==> src/rtl/mul_acc_buf.sv <==
// Group accumulator behind the shift-add multiplier: sums N products with
// saturation and parks each finished group in a one-entry valid/ready output register.
module mul_acc_buf #(
    parameter int PW = 16,
    parameter int AW = 20,
    parameter int N  = 4,
    parameter int CW = 8
) (
    input  logic          clk,
    input  logic          reset,
    input  logic          clr,
    input  logic          p_valid,
    input  logic [PW-1:0] p,
    output logic          p_ready,
    output logic          p_drop,
    output logic          out_valid,
    input  logic          out_ready,
    output logic [AW-1:0] acc_out,
    output logic          ovf_out,
    output logic [CW-1:0] grp_cnt
);

    typedef enum logic [1:0] {IDLE, ACC, HOLD} state_t;

    localparam logic [CW-1:0] LAST = CW'(N - 1);

    state_t        state_reg, state_next;
    logic [AW-1:0] acc_reg, acc_next;
    logic [AW-1:0] acc_out_reg, acc_out_next;
    logic [CW-1:0] cnt_reg, cnt_next;
    logic          ovf_reg, ovf_next;
    logic          ovf_out_reg, ovf_out_next;
    logic          out_valid_reg, out_valid_next;
    logic          p_drop_reg, p_drop_next;

    logic          slot_free;
    logic          sat;
    logic          is_final;
    logic [AW:0]   sum_wide;
    logic [AW-1:0] sum_sat;

    assign slot_free = !out_valid_reg || out_ready;
    assign sum_wide  = {1'b0, acc_reg} + {{(AW + 1 - PW){1'b0}}, p};
    assign sat       = sum_wide[AW];
    assign sum_sat   = sat ? {AW{1'b1}} : sum_wide[AW-1:0];
    assign is_final  = (cnt_reg == LAST);

    always_ff @(posedge clk or posedge reset) begin
        if (reset) begin
            state_reg     <= IDLE;
            acc_reg       <= '0;
            cnt_reg       <= '0;
            ovf_reg       <= 1'b0;
            acc_out_reg   <= '0;
            ovf_out_reg   <= 1'b0;
            out_valid_reg <= 1'b0;
            p_drop_reg    <= 1'b0;
        end else begin
            state_reg     <= state_next;
            acc_reg       <= acc_next;
            cnt_reg       <= cnt_next;
            ovf_reg       <= ovf_next;
            acc_out_reg   <= acc_out_next;
            ovf_out_reg   <= ovf_out_next;
            out_valid_reg <= out_valid_next;
            p_drop_reg    <= p_drop_next;
        end
    end

    always_comb begin
        state_next     = state_reg;
        acc_next       = acc_reg;
        cnt_next       = cnt_reg;
        ovf_next       = ovf_reg;
        acc_out_next   = acc_out_reg;
        ovf_out_next   = ovf_out_reg;
        out_valid_next = out_valid_reg && !out_ready;
        // Any product arriving while parked is lost, even if clr also discards the group.
        p_drop_next    = p_valid && (state_reg == HOLD);

        if (clr) begin
            state_next = IDLE;
            acc_next   = '0;
            cnt_next   = '0;
            ovf_next   = 1'b0;
        end else begin
            case (state_reg)
                IDLE, ACC: begin
                    if (p_valid) begin
                        if (!is_final) begin
                            acc_next   = sum_sat;
                            ovf_next   = ovf_reg | sat;
                            cnt_next   = cnt_reg + 1'b1;
                            state_next = ACC;
                        end else if (slot_free) begin
                            acc_out_next   = sum_sat;
                            ovf_out_next   = ovf_reg | sat;
                            out_valid_next = 1'b1;
                            acc_next       = '0;
                            cnt_next       = '0;
                            ovf_next       = 1'b0;
                            state_next     = IDLE;
                        end else begin
                            // Final product stays parked; cnt keeps reading N-1.
                            acc_next   = sum_sat;
                            ovf_next   = ovf_reg | sat;
                            state_next = HOLD;
                        end
                    end
                end
                HOLD: begin
                    if (slot_free) begin
                        acc_out_next   = acc_reg;
                        ovf_out_next   = ovf_reg;
                        out_valid_next = 1'b1;
                        acc_next       = '0;
                        cnt_next       = '0;
                        ovf_next       = 1'b0;
                        state_next     = IDLE;
                    end
                end
                default: begin
                    state_next = IDLE;
                end
            endcase
        end
    end

    assign p_ready   = (state_reg != HOLD);
    assign p_drop    = p_drop_reg;
    assign out_valid = out_valid_reg;
    assign acc_out   = acc_out_reg;
    assign ovf_out   = ovf_out_reg;
    assign grp_cnt   = cnt_reg;

endmodule

==> config.mk <==
export PLATFORM = asap7
export DESIGN_NAME = mul_acc_buf
export DESIGN_NICKNAME = d
export VERILOG_FILES = /design/src/rtl/mul_acc_buf.sv
export SDC_FILE = /design/constraint.sdc
export NUM_CORES = 1
export LEC_CHECK = 0
export BUFFER_PORTS_ARGS = -buffer_cell BUFx2_ASAP7_75t_R
export CORE_MARGIN = 1
export CORE_UTILIZATION = 55
export CORNER = TC
export CTS_BUF_LIST = BUFx4_ASAP7_75t_R BUFx8_ASAP7_75t_R
export CTS_CLUSTER_SIZE = 16
export DETAILED_ROUTE_END_ITERATION = 10
export GPL_ROUTABILITY_DRIVEN = 0
export PLACE_DENSITY = 0.89
export SYNTH_ARGS = -nofsm -noshare
export SYNTH_HDL_FRONTEND = slang
export SYNTH_SLANG_ARGS = --single-unit
==> constraint.sdc <==
# times in ps, capacitances in fF
create_clock -name clk -period 390 [get_ports clk]
set_clock_uncertainty 5 [all_clocks]
set_input_delay 58.5 -clock clk [delete_from_list [all_inputs] [get_ports clk]]
set_output_delay 58.5 -clock clk [all_outputs]
set_load 2 [all_outputs]
==> asap7_excerpts/config.mk <==
# Excerpt of asap7/config.mk
# The design's config.mk overrides what is set with ?=.
export DONT_USE_CELLS          = *x1p*_ASAP7* *xp*_ASAP7*
export DONT_USE_CELLS          += SDF* ICG*
export IO_PLACER_H             ?= M4
export IO_PLACER_V             ?= M5
export PLACE_DENSITY ?= 0.60
export MIN_ROUTING_LAYER       ?= M2
export MIN_CLK_ROUTING_LAYER   ?= M4
export MAX_ROUTING_LAYER       ?= M7
==> asap7_excerpts/tech.lef <==
# Excerpt of asap7/lef/asap7_tech_1x_201209.lef
LAYER M2
  TYPE ROUTING ;
  DIRECTION HORIZONTAL ;
  WIDTH 0.018 ;
  PITCH 0.045 0.036 ;
END M2
LAYER M3
  TYPE ROUTING ;
  DIRECTION VERTICAL ;
  PITCH 0.036 ;
  WIDTH 0.018 ;
END M3
LAYER M4
  TYPE ROUTING ;
  DIRECTION HORIZONTAL ;
  PITCH 0.048 ;
  WIDTH 0.024 ;
END M4
LAYER M5
  TYPE ROUTING ;
  DIRECTION VERTICAL ;
  PITCH 0.048 ;
  WIDTH 0.024 ;
END M5
LAYER M6
  TYPE ROUTING ;
  DIRECTION HORIZONTAL ;
  PITCH 0.064 ;
  WIDTH 0.032 ;
END M6
LAYER M7
  TYPE ROUTING ;
  DIRECTION VERTICAL ;
  PITCH 0.064 ;
  WIDTH 0.032 ;
  TYPE ROUTING ;
  DIRECTION VERTICAL ;
END M7
# Excerpt of asap7/lef/asap7sc7p5t_28_R_1x_220121a.lef
SITE asap7sc7p5t
  CLASS CORE ;
  SIZE 0.054 BY 0.270 ;
END asap7sc7p5t
==> asap7_excerpts/setRC.tcl <==
# Excerpt of asap7/setRC.tcl
# kohm/um and fF/um, for estimates until the routed wires are extracted.
set_layer_rc -layer M2 -resistance 4.62311E-02 -capacitance 1.84542E-01
set_layer_rc -layer M3 -resistance 3.63251E-02 -capacitance 1.53955E-01
set_layer_rc -layer M4 -resistance 2.03083E-02 -capacitance 1.89434E-01
set_layer_rc -layer M5 -resistance 1.93005E-02 -capacitance 1.71593E-01
set_layer_rc -layer M6 -resistance 1.18619E-02 -capacitance 1.76146E-01
set_layer_rc -layer M7 -resistance 1.25311E-02 -capacitance 1.47030E-01
set_wire_rc -signal -resistance 3.23151E-02 -capacitance 1.73323E-01
set_wire_rc -clock -resistance 5.13971E-02 -capacitance 1.44549E-01
==> asap7_excerpts/cells.lib <==
/* Parts of the Liberty data used for synthesis and timing (excerpt, values as in the source).
   Cells: for some kinds of gate, the type with the most total area after synthesis. It also covers
   part of the worst setup path after synthesis. Delay tables are given for some arcs of that path,
   cut to the rows and columns near its slews and loads. Of an arc's conditions, only those that set
   its delay on the path are kept. Units and nominal conditions, the same in each file, are given
   once. Everything else is left out. */
/* asap7/lib/NLDM/asap7sc7p5t_AO_RVT_TT_nldm_211120.lib.gz */
library (asap7sc7p5t_AO_RVT_TT_nldm_211120) {
  delay_model : table_lookup;
  capacitive_load_unit (1,ff);
  leakage_power_unit : "1pW";
  time_unit : "1ps";
  voltage_unit : "1V";
  nom_temperature : 25;
  nom_voltage : 0.7;
  operating_conditions (PVT_0P7V_25C) {
    process : 1;
    temperature : 25;
    voltage : 0.7;
  }
  lu_table_template (delay_template_7x7_x1) {
    variable_1 : input_net_transition;
    variable_2 : total_output_net_capacitance;
  }
  cell (AO21x1_ASAP7_75t_R) {
    area : 0.08748;
    leakage_power () {
      value : 121.333;
    }
    pin (Y) {
      direction : output;
      function : "(A1 * A2) + (B)";
    }
    pin (A1) {
      direction : input;
      capacitance : 0.556025;
      rise_capacitance : 0.556025;
      fall_capacitance : 0.547479;
    }
    pin (A2) {
      direction : input;
      capacitance : 0.57002;
      rise_capacitance : 0.57002;
      fall_capacitance : 0.56961;
    }
    pin (B) {
      direction : input;
      capacitance : 0.570737;
      rise_capacitance : 0.56451;
      fall_capacitance : 0.570737;
    }
  }
  cell (AO21x2_ASAP7_75t_R) {
    area : 0.10206;
    pin (Y) {
      direction : output;
      function : "(A1 * A2) + (B)";
      timing () {
        related_pin : "A1";
        timing_sense : positive_unate;
        timing_type : combinational;
        cell_fall (delay_template_7x7_x1) {
          index_1 ("10, 20, 40");
          index_2 ("2.88, 5.76");
          values ( \
            "29.1681, 34.9186", \
            "32.4551, 38.2093", \
            "38.66, 44.4161" \
          );
        }
      }
    }
    pin (A1) {
      direction : input;
      capacitance : 0.556339;
      rise_capacitance : 0.556339;
      fall_capacitance : 0.548766;
    }
    pin (A2) {
      direction : input;
      capacitance : 0.5718;
      rise_capacitance : 0.5718;
      fall_capacitance : 0.571398;
    }
    pin (B) {
      direction : input;
      capacitance : 0.572446;
      rise_capacitance : 0.565206;
      fall_capacitance : 0.572446;
    }
  }
}
/* asap7/lib/NLDM/asap7sc7p5t_INVBUF_RVT_TT_nldm_220122.lib.gz */
library (asap7sc7p5t_INVBUF_RVT_TT_nldm_211120) {
  lu_table_template (delay_template_7x7_x1) {
    variable_1 : input_net_transition;
    variable_2 : total_output_net_capacitance;
  }
  cell (INVx1_ASAP7_75t_R) {
    area : 0.04374;
    leakage_power () {
      value : 51.1588;
    }
    pin (Y) {
      direction : output;
      function : "!A";
      timing () {
        related_pin : "A";
        timing_sense : negative_unate;
        timing_type : combinational;
        cell_fall (delay_template_7x7_x1) {
          index_1 ("20, 40, 80");
          index_2 ("1.44, 2.88");
          values ( \
            "13.3743, 18.4017", \
            "17.8226, 24.5832", \
            "23.7179, 33.1966" \
          );
        }
      }
    }
    pin (A) {
      direction : input;
      capacitance : 0.619928;
      rise_capacitance : 0.619928;
      fall_capacitance : 0.619647;
    }
  }
}
/* asap7/lib/NLDM/asap7sc7p5t_OA_RVT_TT_nldm_211120.lib.gz */
library (asap7sc7p5t_OA_RVT_TT_nldm_211120) {
  cell (OA21x2_ASAP7_75t_R) {
    area : 0.10206;
    leakage_power () {
      value : 177.822;
    }
    pin (Y) {
      direction : output;
      function : "(A1 * B) + (A2 * B)";
    }
    pin (A1) {
      direction : input;
      capacitance : 0.554684;
      rise_capacitance : 0.547145;
      fall_capacitance : 0.554684;
    }
    pin (A2) {
      direction : input;
      capacitance : 0.584891;
      rise_capacitance : 0.583924;
      fall_capacitance : 0.584891;
    }
    pin (B) {
      direction : input;
      capacitance : 0.572654;
      rise_capacitance : 0.572654;
      fall_capacitance : 0.565111;
    }
  }
}
/* asap7/lib/NLDM/asap7sc7p5t_SEQ_RVT_TT_nldm_220123.lib */
library (asap7sc7p5t_SEQ_RVT_TT_nldm_220123) {
  lu_table_template (delay_template_7x7) {
    variable_1 : input_net_transition;
    variable_2 : total_output_net_capacitance;
  }
  cell (DFFASRHQNx1_ASAP7_75t_R) {
    area : 0.37908;
    leakage_power () {
      value : 288.555;
    }
    pin (QN) {
      direction : output;
      function : "IQN";
      timing () {
        related_pin : "CLK";
        timing_sense : non_unate;
        timing_type : rising_edge;
        cell_rise (delay_template_7x7) {
          index_1 ("5, 10");
          index_2 ("0.72, 1.44, 2.88, 5.76");
          values ( \
            "51.286, 56.4726, 65.0016, 79.1087", \
            "53.0107, 58.1956, 66.7304, 80.8384" \
          );
        }
      }
    }
    pin (CLK) {
      direction : input;
      capacitance : 0.462899;
      rise_capacitance : 0.462899;
      fall_capacitance : 0.461096;
    }
    pin (D) {
      direction : input;
      capacitance : 0.561679;
      rise_capacitance : 0.561679;
      fall_capacitance : 0.558755;
    }
    pin (RESETN) {
      direction : input;
      capacitance : 0.73979;
      rise_capacitance : 0.73979;
      fall_capacitance : 0.737324;
    }
    pin (SETN) {
      direction : input;
      capacitance : 1.07945;
      rise_capacitance : 1.07724;
      fall_capacitance : 1.07945;
    }
    ff (IQN,IQNN) {
      clear : "!SETN";
      clocked_on : "CLK";
      next_state : "!D";
      preset : "!RESETN";
    }
  }
}
/* asap7/lib/NLDM/asap7sc7p5t_SIMPLE_RVT_TT_nldm_211120.lib.gz */
library (asap7sc7p5t_SIMPLE_RVT_TT_nldm_211120) {
  lu_table_template (delay_template_7x7_x1) {
    variable_1 : input_net_transition;
    variable_2 : total_output_net_capacitance;
  }
  cell (FAx1_ASAP7_75t_R) {
    area : 0.20412;
    pin (CON) {
      direction : output;
      function : "(!A * !B) + (!A * !CI) + (!B * !CI)";
      timing () {
        related_pin : "CI";
        timing_sense : negative_unate;
        timing_type : combinational;
        when : "(A * !B)";
        cell_fall (delay_template_7x7_x1) {
          index_1 ("10, 20, 40, 80");
          index_2 ("1.44, 2.88, 5.76");
          values ( \
            "20.0678, 28.4641, 45.1133", \
            "23.1991, 31.6901, 48.2413", \
            "29.6789, 38.1638, 54.9147", \
            "38.7484, 50.0536, 68.5818" \
          );
        }
      }
    }
    pin (SN) {
      direction : output;
      function : "(A * B * !CI) + (A * !B * CI) + (!A * B * CI) + (!A * !B * !CI)";
    }
    pin (A) {
      direction : input;
      capacitance : 1.82696;
      rise_capacitance : 1.82329;
      fall_capacitance : 1.82696;
    }
    pin (B) {
      direction : input;
      capacitance : 1.99671;
      rise_capacitance : 1.99586;
      fall_capacitance : 1.99671;
    }
    pin (CI) {
      direction : input;
      capacitance : 1.49446;
      rise_capacitance : 1.4923;
      fall_capacitance : 1.49446;
    }
  }
  cell (NAND2x1_ASAP7_75t_R) {
    area : 0.08748;
    pin (Y) {
      direction : output;
      function : "(!A) + (!B)";
      timing () {
        related_pin : "A";
        timing_sense : negative_unate;
        timing_type : combinational;
        cell_rise (delay_template_7x7_x1) {
          index_1 ("20, 40");
          index_2 ("1.44, 2.88, 5.76");
          values ( \
            "18.7545, 24.5881, 36.0576", \
            "25.3203, 32.1452, 43.7216" \
          );
        }
      }
    }
    pin (A) {
      direction : input;
      capacitance : 0.990183;
      rise_capacitance : 0.990183;
      fall_capacitance : 0.953971;
    }
    pin (B) {
      direction : input;
      capacitance : 0.990331;
      rise_capacitance : 0.988843;
      fall_capacitance : 0.990331;
    }
  }
  cell (OR3x1_ASAP7_75t_R) {
    area : 0.08748;
    pin (Y) {
      direction : output;
      function : "(A) + (B) + (C)";
      timing () {
        related_pin : "B";
        timing_sense : positive_unate;
        timing_type : combinational;
        cell_fall (delay_template_7x7_x1) {
          index_1 ("5, 10");
          index_2 ("0.72, 1.44");
          values ( \
            "27.4302, 31.0292", \
            "28.5706, 32.1562" \
          );
        }
      }
    }
    pin (A) {
      direction : input;
      capacitance : 0.591509;
      rise_capacitance : 0.591509;
      fall_capacitance : 0.589412;
    }
    pin (B) {
      direction : input;
      capacitance : 0.553062;
      rise_capacitance : 0.541743;
      fall_capacitance : 0.553062;
    }
    pin (C) {
      direction : input;
      capacitance : 0.553348;
      rise_capacitance : 0.540973;
      fall_capacitance : 0.553348;
    }
  }
  cell (XNOR2x2_ASAP7_75t_R) {
    area : 0.16038;
    leakage_power () {
      value : 236.537;
    }
    pin (Y) {
      direction : output;
      function : "(A * B) + (!A * !B)";
    }
    pin (A) {
      direction : input;
      capacitance : 0.972655;
      rise_capacitance : 0.968393;
      fall_capacitance : 0.972655;
    }
    pin (B) {
      direction : input;
      capacitance : 0.940348;
      rise_capacitance : 0.940348;
      fall_capacitance : 0.83577;
    }
  }
}
==> Word-level counts from Yosys, hierarchy flattened <==
Cells that the tools add are included.
{ "classes": {"add_sub_neg": 2, "eq_ne": 10, "muxes": 39, "n_bitwise": 2, "n_reduce_logical": 13} }
{ "ops": {"columns": ["op", "count"], "rows": [
  ["$mux W20", 10],
  ["$pmux W20 S2", 2],
  ["$mux W8", 4],
  ["$add A20 B16 Y21", 1],
  ["$pmux W8 S2", 1],
  ["$mux W1", 13],
  ["$mux W2", 5],
  ["$ne A2 B2 Y1 const B", 5],
  ["$add A8 B1 Y8 const B", 1],
  ["$eq A8 B2 Y1 const B", 1],
  ["$ne A3 B3 Y1 const B", 2],
  ["$pmux W1 S2", 3],
  ["$reduce_and A6 Y1", 1],
  ["$pmux W2 S2", 1],
  ["$reduce_and A2 Y1", 2],
  ["$reduce_and A3 Y1", 1],
  ["$reduce_bool A3 Y1", 1],
  ["$eq A2 B1 Y1 const B", 1],
  ["$eq A2 B2 Y1 const B", 1],
  ["$logic_and A1 B1 Y1", 2],
  ["$logic_not A1 Y1", 2],
  ["$logic_not A2 Y1", 1],
  ["$reduce_bool A2 Y1", 1],
  ["$reduce_or A2 Y1", 1],
  ["3 further kinds", 3]
]} }
{ "word_totals": {"reg_bits": 54, "out_inout_bits": 32, "wordCells": 74} }

==> Logic depth before layout (Yosys ltp) <==
{ "depth": {"depth_word": 7, "ltp_mapped": 11} }

==> Worst setup path after synthesis <==
Ideal clock, no wire load.
{ "synth_timing": {"path_kind": "reg-to-reg", "start": "reg acc_reg[0]", "end": "reg acc_out_reg[16], in the netlist acc_out[16]", "setup_time_ps": 26.9, "arrival_time_ps": 335.2, "t_required_ps": 358.1, "slack_ps": 22.8, "path_stages_with_launch": 11, "cell_sequence": "DFFASRHQNx1 INVx1 NAND2x1 FAx1 MAJx2 MAJx2 AO21x2 AO221x1 AND4x1 OR3x1 OAI21x1"} }
{ "synth_between": {"elab_chain_cells": 6} }
{ "synth_rtl": {"columns": ["element", "line", "rtl"], "rows": [
  ["from (decl)", "28", "logic [AW-1:0] acc_reg, acc_next;"],
  ["from (signal assigned)", "60", "acc_reg <= acc_next;"],
  ["$add A20 B16 Y21", "43", "assign sum_wide = {1'b0, acc_reg} + {{(AW + 1 - PW){1'b0}}, p};"],
  ["$mux W20", "45", "assign sum_sat = sat ? {AW{1'b1}} : sum_wide[AW-1:0];"],
  ["$mux W20", "95", "end else if (slot_free) begin"],
  ["$mux W20", "90", "if (!is_final) begin"],
  ["$mux W20", "89", "if (p_valid) begin"],
  ["$pmux W20 S2", "87", "case (state_reg)"],
  ["to (signal assigned)", "63", "acc_out_reg <= acc_out_next;"],
  ["to (decl)", "29", "logic [AW-1:0] acc_out_reg, acc_out_next;"]
]} }
Every way passes these cells. The select of a mux whose other input is x is not followed.
A chain may end at the register's enable or synchronous reset.

==> Worst setup path in the final report <==
{ "layout_timing": {"start": "reg acc_reg[0]", "end": "reg acc_out_reg[18], in the netlist acc_out[18]"} }
The elaborated chain is that of the path after synthesis.

==> Cells and area after synthesis, for the excerpt's cell types <==
{ "synth_cell_usage": {"columns": ["lib_cell", "count", "area_um2"], "rows": [
  ["DFFASRHQNx1", 54, 20.470],
  ["AO21x1", 44, 3.849],
  ["XNOR2x2", 16, 2.566],
  ["INVx1", 57, 2.493],
  ["OA21x2", 22, 2.245],
  ["OR3x1", 12, 1.050],
  ["NAND2x1", 5, 0.437],
  ["AO21x2", 2, 0.204],
  ["FAx1", 1, 0.204],
  ["types not in the excerpt (38)", 222, 25.457],
  ["total", 435, 58.976]
]} }

==> Cell delays on the worst setup path before layout <==
Ideal clock, no wire load.
{ "synth_path_start": {"path_kind": "reg-to-reg", "launch_clock_arrival_ps": 0.0} }
{ "synth_arcs": {"columns": ["lib_cell", "pins", "edges", "in_slew_ps", "fanout", "load_fF", "arc_delay_ps", "t_out_ps"], "rows": [
  ["DFFASRHQNx1", "CLK to QN", "rise to rise", 0.0, 3, 2.26, 59.6, 59.6],
  ["INVx1", "A to Y", "rise to fall", 33.7, 3, 2.10, 19.3, 78.8],
  ["NAND2x1", "A to Y", "fall to rise", 21.7, 2, 2.05, 21.8, 100.7],
  ["FAx1", "CI to CON", "rise to fall", 26.7, 2, 1.79, 27.5, 128.1],
  ["MAJx2", "C to Y", "fall to fall", 42.9, 1, 0.96, 36.2, 164.3],
  ["MAJx2", "C to Y", "fall to fall", 10.7, 4, 3.62, 34.0, 198.3],
  ["AO21x2", "A1 to Y", "fall to fall", 19.6, 4, 3.01, 32.6, 230.9],
  ["AO221x1", "B1 to Y", "fall to fall", 16.6, 5, 3.58, 41.9, 272.8],
  ["AND4x1", "C to Y", "fall to fall", 30.7, 1, 0.55, 23.2, 295.9],
  ["OR3x1", "B to Y", "fall to fall", 7.9, 1, 1.25, 30.7, 326.7],
  ["OAI21x1", "B to Y", "fall to rise", 15.7, 1, 0.56, 8.6, 335.2]
]} }
{ "synth_path_end": {"arrival_time_ps": 335.2, "t_required_ps": 358.1, "slack_ps": 22.8} }

==> run summary <==
ROUTING
--------------------------------------------------------------------------------------------------
Vias post-DR ........................................................................         4583
Sum of routed wire length over all layers ...........................................      1.22 mm
Starting DRT DRC Count ..............................................................          230
Detail Route Antenna Nets ...........................................................            0
DRC violations left .................................................................            0
Mean routed wirelength per cell .....................................................      1.96 um
Vias per std cell ...................................................................         7.37
First-pass iteration count of the detailed router ...................................            4

PLACE
--------------------------------------------------------------------------------------------------
Buffers added on ports ..............................................................           52
DP Wirelength .......................................................................       913 um
Placement Setup Slack ...............................................................      4.82 ps

CLOCK NETWORK
--------------------------------------------------------------------------------------------------
CTS HTree Levels ....................................................................            2
Worst-skew pair later-pin latency ...................................................        62 ps
Number of buffers created by CTS ....................................................            5
Post-CTS sizing .....................................................................            0
Num Clock Sinks .....................................................................           54
Number of setup buffers added after CTS .............................................            0
TritonCTS clock tree ................................................................         done
Number of buffers added to fix hold violations after cts ............................            0
Buffer levels on the longest clock path .............................................            2
Clock transition time at the flip-flop clock pins of the worst setup and hold paths .        32 ps
Clock root buffer master ............................................................ BUFx4_ASAP7_75t_R

CELLS AND AREA
--------------------------------------------------------------------------------------------------
Share of the core filled with cells in the final layout .............................        64.2%
Net count, final ....................................................................          567
Number of diodes added for antenna fixing ...........................................            0
Share of layout cells above drive strength 1 ........................................        34.8%
Signed area change from the synthesized netlist to the final layout .................        15.2%

STA
--------------------------------------------------------------------------------------------------
Actual transition at the worst max-transition pin ...................................       247 ps
Setup repair after global routing missed its margin .................................        false
Final setup fails ...................................................................            0
Final critical delay including setup and external delays ............................       379 ps
Highest Clock Rate ..................................................................     2.64 GHz
Minimum hold slack ..................................................................      12.3 ps
Slew headroom .......................................................................        22.8%
Final Hold Viols ....................................................................            0
Final clock period utilization by the worst path ....................................        97.1%
Sum of negative setup slack .........................................................         0 ps
Setup slack of the critical path after layout .......................................      11.1 ps
Final-report max-slew violation count ...............................................            0

FLOORPLANNING
--------------------------------------------------------------------------------------------------
Core area ...........................................................................    106 sq um
Die Span X ..........................................................................      12.4 um
Vertical die dimension ..............................................................      12.4 um
Top-level port count ................................................................           53
Row count ...........................................................................           38
Die outline area ....................................................................    153 sq um
Starting density of the core ........................................................        55.7%

HOLD PATH
--------------------------------------------------------------------------------------------------
Capture endpoint of the worst hold path .............................................   grp_cnt[0]
Hold wc startpoint ..................................................................          clr
Min-delay worst type ................................................................    in -> reg
Number of cells on the worst hold path ..............................................            2

POWER AND IR DROP
--------------------------------------------------------------------------------------------------
Maximum vdd ir drop .................................................................      2500 uV
Power consumption ...................................................................   0.000486 W
Power density over the cells ........................................................ 7160 nW/um^2
Leak Pwr ............................................................................      53.2 nW

CRITICAL PATH
--------------------------------------------------------------------------------------------------
Largest fanout on the critical path .................................................            6
Reg2reg end .........................................................................  acc_out[18]
Worst Reg2Reg Path Length in Cells ..................................................           10
Reg2reg start .......................................................................   acc_reg[0]
Type of element launching the critical path .........................................     register
Crit path capture type ..............................................................     register
Crit path DAT .......................................................................       419 ps
Startpoint-to-endpoint class of the critical path ...................................   reg -> reg
Critical Path RT ....................................................................       430 ps
Slack of the worst reg-to-reg path ..................................................        11 ps

YOSYS
--------------------------------------------------------------------------------------------------
Post-synthesis cell area ............................................................   59.0 sq um
Cells after Synth ...................................................................          435
Async set-reset flop share out of synthesis .........................................         100%
Sequential element share of the synthesized area ....................................        34.7%
Synthesized area per cell ...........................................................  0.136 sq um
Unique masters post-synth ...........................................................           47
Yosys reg bits ......................................................................           54
Primary FF master, synth ............................................................ DFFASRHQNx1_ASAP7_75t_R
Number of synthesis warnings ........................................................            1

GLOBAL ROUTE
--------------------------------------------------------------------------------------------------
Total routing usage reported by global routing ......................................        9.91%
Maximum number of pins on one net before global-route repair ........................           55
Global-route congestion overflow total ..............................................            0
Number of global-route vias before repair ...........................................         4231
Wire length of the first global-routing pass ........................................      1.99 mm

STATUS
--------------------------------------------------------------------------------------------------
Run status .......................................................................... finished, final reports clean

JOB
--------------------------------------------------------------------------------------------------
Number of max-cap violations ........................................................            0

[kinds of logic after synthesis]
logic type | after synthesis | share of synthesized area [%]
buffers and inverters | 79 | 7.54
AND/OR/NAND/NOR | 110 | 18.1
XOR/XNOR | 28 | 7.84
adder cells (fa/ha/maj) | 4 | 1.01
flip-flops | 54 | 34.7
AO/OA/AOI/OAI | 159 | 30.7
other | 1 | 0.0742
[layout make-up]
type	count	area, sq um
Sequential cell	54	20.5
Multi-Input combinational cell	301	34.0
Clock inverter	2	0.204
Clock buffer	6	0.685
Tap cell	76	2.22
Fill cell	543	37.9
Tie cell	54	2.36
Timing Repair Buffer	67	5.16
Inverter	62	2.84
[through the flow]
step                      std cells  area, sq um
after floorplan                 488         61.3
after global placement          613         67.0
after detailed placement        613         67.0
after CTS                       621         67.9
after global routing            622         68.0
final                           622         68.0
[layer usage]
layer	track usage, %	part of all wire, %	wire (um)
M7	0	0	0
M6	0	0	0
M5	1.89	2.0	24
M4	2.35	12	144
M3	21.7	53	646
M2	22.0	33	404
[placed cells by master (no fill, tap or decap), drive strengths merged, types with 3 or more instances in the layout]
cell	instances
AO32	8
AND4	6
AO221	4
OA21	22
NAND2	5
XNOR2	25
BUF	73
XOR2	3
MAJ	3
INV	64
DFFASRHQN	54
AO22	12
AOI22	5
AO21	46
OAI22	10
NOR2	7
OR2	16
OAI21	9
TIEHI	54
OR4	5
OR3	12
AND2	28
AOI21	27
AND3	27
OA211	10
AOI211	3
[worst max-delay path: stages (launching register included)]
cell and delay, ps:
DFFASRHQNx1_ASAP7_75t_R 64, INVx1_ASAP7_75t_R 19, NAND2x1_ASAP7_75t_R 23, FAx1_ASAP7_75t_R 29
MAJx2_ASAP7_75t_R 37, MAJx2_ASAP7_75t_R 35, AO21x2_ASAP7_75t_R 34, AOI22x1_ASAP7_75t_R 24
OA21x2_ASAP7_75t_R 37, OR5x1_ASAP7_75t_R 27, AND3x2_ASAP7_75t_R 26
[synth_stat cells (all sizes together), types with 5 or more instances]
library cell	instances	area [sq um]
AO22	12	1.59
XNOR2	25	4.14
OA211	10	1.17
OR4	5	0.510
INV	62	2.83
BUF	17	1.62
OAI22	10	1.46
AOI22	5	0.729
NAND2	5	0.437
OR3	12	1.05
AND3	27	2.73
AND2	28	2.74
NOR2	7	0.671
AO32	8	0.933
OAI21	9	1.05
DFFASRHQN	54	20.5
AND4	6	0.612
AOI21	27	3.15
OA21	22	2.25
OR2	16	1.40
AO21	46	4.05
[where the power goes]
| group | switching, W | internal [W] | total [W] | leakage (nW) |
|---|---|---|---|---|
| Combinational | 0.000106 | 0.000106 | 0.000212 | 43.2 |
| Clock | 0.0000575 | 0.0000352 | 0.0000927 | 1.09 |
| Sequential | 0.0000235 | 0.000158 | 0.000182 | 8.99 |
| Total | 0.000187 | 0.000299 | 0.000486 | 53.2 |
[worst max path at each step]
stage | start | to | slack (ps) | cells after the start
finish | acc_reg[0] | acc_out[18] | 11 | 10
global route | acc_reg[0] | acc_out[18] | 2 | 10
CTS | acc_reg[0] | acc_out[18] | 6 | 10
detailed placement | acc_reg[0] | acc_out[5] | 5 | 10
global placement | acc_reg[0] | acc_out[2] | 10 | 10
floorplan | acc_reg[0] | acc_out[16] | 23 | 10
(Power assumes the default switching activity.)
